==> config.mk <==
export PLATFORM = asap7
export DESIGN_NAME = alu_issue_ctrl
export DESIGN_NICKNAME = d
export VERILOG_FILES = /design/src/rtl/alu_issue_ctrl.sv
export SDC_FILE = /design/constraint.sdc
export NUM_CORES = 1
export LEC_CHECK = 0
export ABC_AREA = 0
export ABC_CLOCK_PERIOD_IN_PS = 240
export BUFFER_PORTS_ARGS = -buffer_cell BUFx2_ASAP7_75t_R
export CAP_MARGIN = 20
export CORE_UTILIZATION = 50
export CORNER = TC
export CTS_BUF_LIST = BUFx4_ASAP7_75t_R BUFx8_ASAP7_75t_R
export DETAILED_ROUTE_END_ITERATION = 10
export PLACE_DENSITY = 0.77
export SKIP_CTS_REPAIR_TIMING = 1
export SLEW_MARGIN = 20
export SYNTH_ARGS = -nofsm -noshare
export SYNTH_HDL_FRONTEND = slang
export SYNTH_SLANG_ARGS = --single-unit
==> constraint.sdc <==
# times in ps, capacitances in fF
create_clock -name clk -period 240 [get_ports clk]
set_input_delay 0 -clock clk [delete_from_list [all_inputs] [get_ports clk]]
set_output_delay 0 -clock clk [all_outputs]
set_load 1 [all_outputs]
==> src/rtl/alu_issue_ctrl.sv <==
// alu_issue_ctrl: accumulator-based command sequencer driving a combinational ALU.
// Optional feature macro ALU_ISSUE_CTRL_PIPE_EN lets a response handshake and the next command accept share a cycle.
module alu_issue_ctrl #(
  parameter int unsigned W       = 16,
  parameter int unsigned ALU_LAT = 1,
  parameter logic [4:0]  OP_TST  = 5'b01111,
  parameter logic [4:0]  OP_LDA  = 5'b11111
) (
  input  logic         clk,
  input  logic         rst,
  input  logic         cmd_valid,
  output logic         cmd_ready,
  input  logic [4:0]   cmd_op,
  input  logic [W-1:0] cmd_operand,
  output logic [4:0]   alu_op,
  output logic [W-1:0] alu_operandA,
  output logic [W-1:0] alu_operandB,
  input  logic [W-1:0] alu_result,
  input  logic [3:0]   alu_flags,
  output logic         rsp_valid,
  input  logic         rsp_ready,
  output logic [W-1:0] rsp_result,
  output logic [3:0]   rsp_flags
);

  typedef enum logic [1:0] {
    IDLE = 2'd0,
    EXEC = 2'd1,
    RESP = 2'd2
  } state_t;

  localparam logic [3:0] CNT_INIT = 4'(ALU_LAT - 1);

  state_t       state;
  logic [W-1:0] acc;
  logic [3:0]   flags_reg;
  logic [3:0]   cnt;
  logic         accept;

`ifdef ALU_ISSUE_CTRL_PIPE_EN
  assign cmd_ready = !rst && ((state == IDLE) || ((state == RESP) && rsp_ready));
`else
  assign cmd_ready = !rst && (state == IDLE);
`endif

  assign accept     = cmd_valid && cmd_ready;
  assign rsp_result = acc;
  assign rsp_flags  = flags_reg;

  always_ff @(posedge clk or posedge rst) begin
    if (rst) begin
      state        <= IDLE;
      acc          <= '0;
      flags_reg    <= '0;
      cnt          <= '0;
      alu_op       <= '0;
      alu_operandA <= '0;
      alu_operandB <= '0;
      rsp_valid    <= 1'b0;
    end else if (accept) begin
      // accept is only possible in IDLE or in RESP while the response is being taken
      if (cmd_op == OP_LDA) begin
        acc       <= cmd_operand;
        rsp_valid <= 1'b1;
        state     <= RESP;
      end else begin
        alu_op       <= cmd_op;
        alu_operandA <= acc;
        alu_operandB <= cmd_operand;
        cnt          <= CNT_INIT;
        rsp_valid    <= 1'b0;
        state        <= EXEC;
      end
    end else begin
      case (state)
        EXEC: begin
          if (cnt != 4'd0) begin
            cnt <= cnt - 4'd1;
          end else begin
            flags_reg <= alu_flags;
            if (alu_op != OP_TST) begin
              acc <= alu_result;
            end
            rsp_valid <= 1'b1;
            state     <= RESP;
          end
        end
        RESP: begin
          if (rsp_ready) begin
            rsp_valid <= 1'b0;
            state     <= IDLE;
          end
        end
        default: state <= IDLE;
      endcase
    end
  end

endmodule
==> results of run 1 <==
## sequential cells by signal, summed over array words and instances, names as in the netlist
| name | flops |
|---|---|
| alu_op | 5 |
| alu_operandA | 16 |
| alu_operandB | 16 |
| cnt | 4 |
| rsp_flags | 4 |
| rsp_result | 16 |
| rsp_valid | 1 |
| state | 2 |
## metal layers
metal  routed length, um  up-vias  GRT usage
M1                     -     1626          -
M2                   410     2301     0.1964
M3                   623      387     0.1510
M4                   147       92    0.03460
M5                    95        0    0.05000
M6                     0        0          0
M7                     0        -          0
## per-stage QoR
stage	util	power (uW)	hold WS [ps]
4_1_cts	0.6535	1193	-40.75
3_3_place_gp	0.6378	987.9	28.95
6_report	0.7666	1262	1.566
5_1_grt	0.7666	1305	2.061
2_1_floorplan	-	829.3	10.67
3_5_place_dp	0.6378	993.7	28.95
## how the worst max path moves through the flow
stage | end | slack (ps) | cells after the start
detailed placement | cnt[2]$_DFFE_PP0P_ | 4 | 5
floorplan | rsp_result[0]$_DFFE_PP0P_ | -18 | 6
global placement | rsp_result[2]$_DFFE_PP0P_ | 6 | 4
finish | alu_operandB[2]$_DFFE_PP0P_ | -8 | 6
global route | alu_operandB[2]$_DFFE_PP0P_ | -11 | 6
CTS | cmd_ready | -6 | 4
## tightest hold or removal path, cell delays in order
cell and delay, ps:
BUFx2 14, BUFx2 18, NAND2x1 7, AO221x1 21
AO22x1 20
## cell families (layout without fill, tap and decap cells)
kind of cell	Yosys count	after routing	share of synthesized area
other	1	64	0.0009055
AND/OR/NAND/NOR	72	72	0.1455
flip-flops	64	64	0.5023
AO/OA/AOI/OAI	101	102	0.2382
buffers and inverters	92	337	0.1132
## layout make-up
| type | instances | area (um^2) | area share |
|---|---|---|---|
| Tap cell | 72 | 2.100 | 0.02883 |
| Clock buffer | 9 | 0.9185 | 0.01261 |
| Tie cell | 64 | 2.799 | 0.03844 |
| Sequential cell | 64 | 24.26 | 0.3331 |
| Inverter | 69 | 3.047 | 0.04184 |
| Timing Repair Buffer | 252 | 20.27 | 0.2783 |
| Clock inverter | 7 | 0.5686 | 0.007808 |
| Multi-Input combinational cell | 174 | 18.87 | 0.2591 |
## synthesized netlist by cell type, types with 2 or more instances
master	instances
INVx1	67
DFFASRHQNx1	64
NAND2x1	41
OA21x2	38
AO21x1	24
AND4x1	19
AOI211x1	16
AO21x2	11
BUFx2	10
BUFx6f	5
BUFx3	4
BUFx4f	3
OA22x2	3
AO22x1	2
INVx2	2
OAI21x1	2
OR3x1	2
OR4x1	2
## power by group
group | switching (uW) | internal, uW | leakage [uW]
logic | 230 | 309 | 0.0406
registers | 77.0 | 440 | 0.0114
clock network | 126 | 80.2 | 0.00171
==> key figures, run 1 <==
Clock network
  – Num CTS Buffers: 9
  – CTS HTree Levels: 3
  – Cell chosen for the clock root: BUFx4
  – Clock sinks: 64
  – Longest Clk Path Bufs: 2
  – Clk slew on worst S/H paths: 25 ps
  – CTS tree: built
  – Worst-skew pair later-pin latency: 62 ps

Finish
  – Fillers: 394
  – Cell Count, Final, Fillers Out: 711
  – Share of layout cells above drive strength 1: 0.5211
  – Area grow syn2layout: 50.77%
  – Commonest cells after routing, fill and taps aside: 215 x BUFx2, 67 x INVx1, 64 x DFFASRHQNx1, 64 x TIEHIx1, 39 x NAND2x1
  – ANT cells: 0
  – Commonest non-fill, non-tap cell in the layout: BUFx2
  – Final #Nets: 679
  – Design Area, Final: 72.83 um^2

Critical path
  – Reg2Reg Setup Slack: -8 ps
  – Buffers & Inverters on Critical Path: 2
  – Slowest CP cell: DFFASRHQNx1
  – Reg2Reg Depth: 6
  – Crit path from: state[0]$_DFFE_PP0P_
  – Worst-path fanout max: 7
  – Reg-to-reg startpoint: state[0]$_DFFE_PP0P_
  – FF-to-FF End: alu_operandB[2]$_DFFE_PP0P_
  – Delay-heaviest family, CP: simple AND/OR/NAND/NOR gates
  – Type of destination of the critical path: flip-flop
  – Slowest stage delay, CP: 70 ps
  – CP cell instances: NAND2x1 > OR4x2 > BUFx3 > BUFx6f > NAND2x1 > OA21x2
  – Critical Path AT: 294 ps
  – Data required, critical path: 286 ps
  – Crit path kind: flip-flop to flip-flop
  – Startpoint Class: flip-flop
  – Critical path's most frequent cell: NAND2x1

Power
  – PD cells: 17,330 nW/um^2
  – Pleak: 0.05378 uW
  – VDD IR max: 6.790 mV

Place
  – Worst slack at placement: 3.636 ps
  – Placed Instances: 567
  – DP HPWL: 753.9 um
  – Placed inst area: 60.59 um^2
  – Global placement routability congestion: 0.5497
  – Input/output buffers: 103

STA
  – Fmax: 4034 MHz
  – RSZ-0062 raised after global routing: true
  – Slack of the critical path: -7.919 ps
  – Part of the cycle the worst path needs: 1.033
  – Slew Limit Headroom: 0.8032
  – Clk_skew: 4.123 ps
  – Final Max Slew Viols: 0
  – Setup TNS Final: -174.1 ps
  – Minimum clock period: 247.9 ps
  – Worst slew pin tran: 62.99 ps
  – Setup violators final: 45
  – Final hold viol count: 0

Logic synthesis
  – Cells after Synth: 330
  – Top cell type's share of synthesized area: 0.5023
  – Syn avg cell area: 0.1464 um^2
  – Asr flop ratio synth: 1.000
  – Synthesized cell area: 48.30 um^2
  – Synth area leader: DFFASRHQNx1
  – Post-synth cell types: 33
  – Yosys warning count: 1
  – Area contributors post-synth: DFFASRHQNx1 50%, OA21x2 8.0%, NAND2x1 7.4%, INVx1 6.1%, AOI211x1 5.8%
  – Seq/Total Area, Yosys: 0.5023
  – Top FF cell, synth: DFFASRHQNx1
  – Synth Register Bits: 64

GRT
  – Total gr overflow: 0
  – GRT Util Overall: 0.08630
  – Global-route wire length before repair: 1.547 mm
  – Number of global-route vias before repair: 3,381
  – Largest net degree at the start of global routing: 55

Floorplan
  – Chip Height: 11.83 um
  – Num ports: 104
  – Die width: 11.83 um
  – Die area: 139.9 um^2
  – Initial Util: 0.5084
  – Core area: 95.00 um^2
  – Number of cell rows: 36

Flow run
  – Max-Cap Viols: 0

Route
  – Initial DRT Pass Iterations: 4
  – Routed WL per cell: 1.796 um
  – Post-Route WL: 1.277 mm
  – Routed Antenna Nets: 0
  – Vias: 4,406
  – DR iter-0 viols: 112
  – Vias/cell: 6.197
  – DRC viols: 0

Status
  – Failing checks: setup timing
  – Status: complete, but fails checks

Hold path
  – Hold EP: rsp_valid$_DFFE_PP0P_
  – Tightest Hold Check Type: input port to flip-flop
  – Min-delay src: rsp_ready
  – Hold Path Depth: 5
(Power assumes the default switching activity.)
==> run 2, diff against run 1 <==
CORE_UTILIZATION = 45   (was 50)
MAX_ROUTING_LAYER = M5   (was not set)
PLACE_DENSITY = 0.71   (was 0.77)
==> run 2 against run 1 <==
The flow still finishes with violations (setup timing). Core utilization down 6.9 points. Setup slack better by 2.2 ps. Combinational power up 0.7%. Die area up 9.2%. Power increased by 2.5%. Routed wire length decreased by 1.8%. Cell area grew 1.4%. Hold slack better by 0.90 ps. Clock power grew 11%. First-iteration DRC count shrank 54%. Critical endpoint is now alu_operandA[6]$_DFFE_PP0P_. Largest power group unchanged.
==> key figures, run 2 (synthesized netlist as in run 1, its figures left out) <==
Clock network
  – CTS tree: built
  – Clk slew on worst S/H paths: 20 ps (-4 ps)
  – Worst-skew pair later-pin latency: 61 ps (about the same)
  – Num CTS Buffers: 9 (unchanged)
  – Cell chosen for the clock root: BUFx4
  – CTS HTree Levels: 3 (unchanged)
  – Longest Clk Path Bufs: 2 (unchanged)
  – Clock sinks: 64 (unchanged)

Finish
  – Share of layout cells above drive strength 1: 0.5345 (+0.01336)
  – Fillers: 521 (+32%)
  – Final #Nets: 678 (-0.15%)
  – Area grow syn2layout: 52.82%
  – Commonest non-fill, non-tap cell in the layout: BUFx2
  – Commonest cells after routing, fill and taps aside: 212 x BUFx2, 67 x INVx1, 64 x DFFASRHQNx1, 64 x TIEHIx1, 38 x OA21x2
  – Cell Count, Final, Fillers Out: 714 (+0.42%)
  – Final core occ: 0.6976 (-0.06900)
  – Multi-input logic area: 19.39 um^2 (+2.8%)
  – Register area: 24.26 um^2 (unchanged)
  – ANT cells: 0 (unchanged)

STA
  – Clk_skew: 3.735 ps (-0.3878 ps)
  – Setup violators final: 11 (-76%)
  – Minimum clock period: 245.7 ps (-2.212 ps)
  – Fmax: 4070 MHz (+0.90%)
  – Final Max Slew Viols: 0 (unchanged)
  – Final hold viol count: 0 (unchanged)
  – Slack of the critical path: -5.707 ps (+2.212 ps)
  – Part of the cycle the worst path needs: 1.024 (-0.009217)
  – RSZ-0062 raised after global routing: true
  – Worst slew pin tran: 78.30 ps (+15.31 ps)
  – Slew Limit Headroom: 0.7553 (-0.04786)

Floorplan
  – Chip Height: 12.36 um (+4.5%)
  – Number of cell rows: 38 (+5.6%)
  – Num ports: 104 (unchanged)
  – Core area: 105.8 um^2 (+11%)
  – Die area: 152.8 um^2 (+9.2%)
  – Die width: 12.36 um (+4.5%)
  – Initial Util: 0.4565 (-0.05198)

Route
  – Vias/cell: 5.920 (-4.5%)
  – Post-Route WL: 1.254 mm (-1.8%)
  – Vias: 4,227 (-4.1%)
  – DR iter-0 viols: 51 (-54%)
  – Routed WL per cell: 1.756 um (-2.2%)
  – Routed Antenna Nets: 0 (unchanged)
  – Initial DRT Pass Iterations: 3 (-1)
  – DRC viols: 0 (unchanged)

Critical path
  – Reg-to-reg startpoint: state[1]$_DFFE_PP0P_
  – Crit path kind: flip-flop to flip-flop
  – Crit path from: state[1]$_DFFE_PP0P_
  – Worst-path fanout max: 8 (+1)
  – Delay-heaviest family, CP: simple AND/OR/NAND/NOR gates
  – Reg2Reg Setup Slack: -6 ps (+2 ps)
  – Startpoint Class: flip-flop
  – Slowest CP cell: DFFASRHQNx1
  – Data required, critical path: 284 ps (-2 ps)
  – Critical path's most frequent cell: NAND2x1
  – Buffers & Inverters on Critical Path: 2 (unchanged)
  – Slowest stage delay, CP: 69 ps (about the same)
  – CP cell instances: NAND2x1 > OR4x2 > BUFx6f > BUFx12f > NAND2x1 > OA21x2
  – Critical Path AT: 289 ps (-4 ps)
  – Type of destination of the critical path: flip-flop

Power
  – PD cells: 17,530 nW/um^2 (+1.1%)
  – VDD IR max: 7.316 mV (+7.7%)
  – Pleak: 0.05510 uW (+2.5%)

GRT
  – Global-route wire length before repair: 1.629 mm (+5.3%)
  – Number of global-route vias before repair: 3,445 (+1.9%)
  – GRT Util Overall: 0.1087 (+0.02245)
  – Total gr overflow: 0 (unchanged)
  – Largest net degree at the start of global routing: 32 (-42%)

Hold path
  – Tightest Hold Check Type: input port to flip-flop
  – Min-delay src: rsp_ready

Place
  – Placed Instances: 570 (+0.53%)
  – Input/output buffers: 103 (unchanged)
  – Global placement routability congestion: 0.5913 (+7.6%)
  – DP HPWL: 785 um (+4.1%)

Flow run
  – Max-Cap Viols: 0 (unchanged)

Status
  – Failing checks: setup timing
  – Status: complete, but fails checks
[run 2: cell types whose count changed in the layout (fill, tap and decap cells not counted)]
| cell | previous run | this run |
|---|---|---|
| BUFx2 | 215 | 212 |
| OR3x1 | 2 | 1 |
| AND3x1 | 0 | 1 |
| NAND2x1 | 39 | 30 |
| BUFx12f | 3 | 4 |
| BUFx8 | 0 | 3 |
| AND3x2 | 1 | 0 |
| OR3x2 | 0 | 1 |
| BUFx3 | 18 | 20 |
| NAND2x2 | 3 | 12 |
| INVx4 | 1 | 0 |
| INVx5 | 3 | 0 |
[run 2: metal layers]
layer  wire (um)  share of wire  vias to the layer above  GRT usage
M1             -              -                     1624          -
M4           125           0.10                       81    0.02342
M3           625           0.50                      319     0.1559
M2           417           0.33                     2203     0.1901
M7             0              0                        -          -
M6             0              0                        0          -
M5            85          0.068                        0    0.04437
[run 2: worst paths after layout]
kind | depth (start not counted) | end
worst max-delay path | 6 | alu_operandA[6]$_DFFE_PP0P_
max in group asynchronous | 7 | alu_operandA[8]$_DFFE_PP0P_
worst min register to register | 2 | alu_operandB[3]$_DFFE_PP0P_
worst min-delay path | 5 | state[1]$_DFFE_PP0P_
worst max register to register | 6 | alu_operandA[6]$_DFFE_PP0P_
min in group asynchronous | 6 | rsp_result[5]$_DFFE_PP0P_
[run 2: area by class of cell]
class                           count  share of cell area
Inverter                           69             0.04128
Multi-Input combinational cell    174              0.2627
Clock buffer                       13             0.02094
Clock inverter                      3            0.002370
Tap cell                           76             0.03002
Timing Repair Buffer              251              0.2761
Tie cell                           64             0.03792
Sequential cell                    64              0.3287
[run 2: power breakdown]
| part | switching, uW | internal (uW) |
|---|---|---|
| clock | 110 | 119 |
| sequential | 81.9 | 441 |
| combinational | 229 | 314 |
| total | 420 | 873 |
[run 2: worst register-to-register path: cells and delay by family (launching register included)]
family,cells,stage delay [ps]
simple gates,3,84
flops,1,69
buf+inv,2,51
compound gates,1,23
[run 2: stage by stage]
step | cell area, um^2 | TNS [ps] | setup slack [ps] | power (uW) | hold WS (ps)
finish | 73.82 | -23.10 | -5.707 | 1294 | 2.468
global placement | 60.68 | 0 | 6.428 | 990.4 | 29.16
CTS | 62.40 | -25.82 | -7.161 | 1222 | -40.07
detailed placement | 60.68 | 0 | 2.770 | 997.6 | 28.90
floorplan | 51.07 | -184.8 | -18.13 | 829.3 | 10.67
global route | 73.82 | -148.2 | -6.197 | 1344 | 0.4777
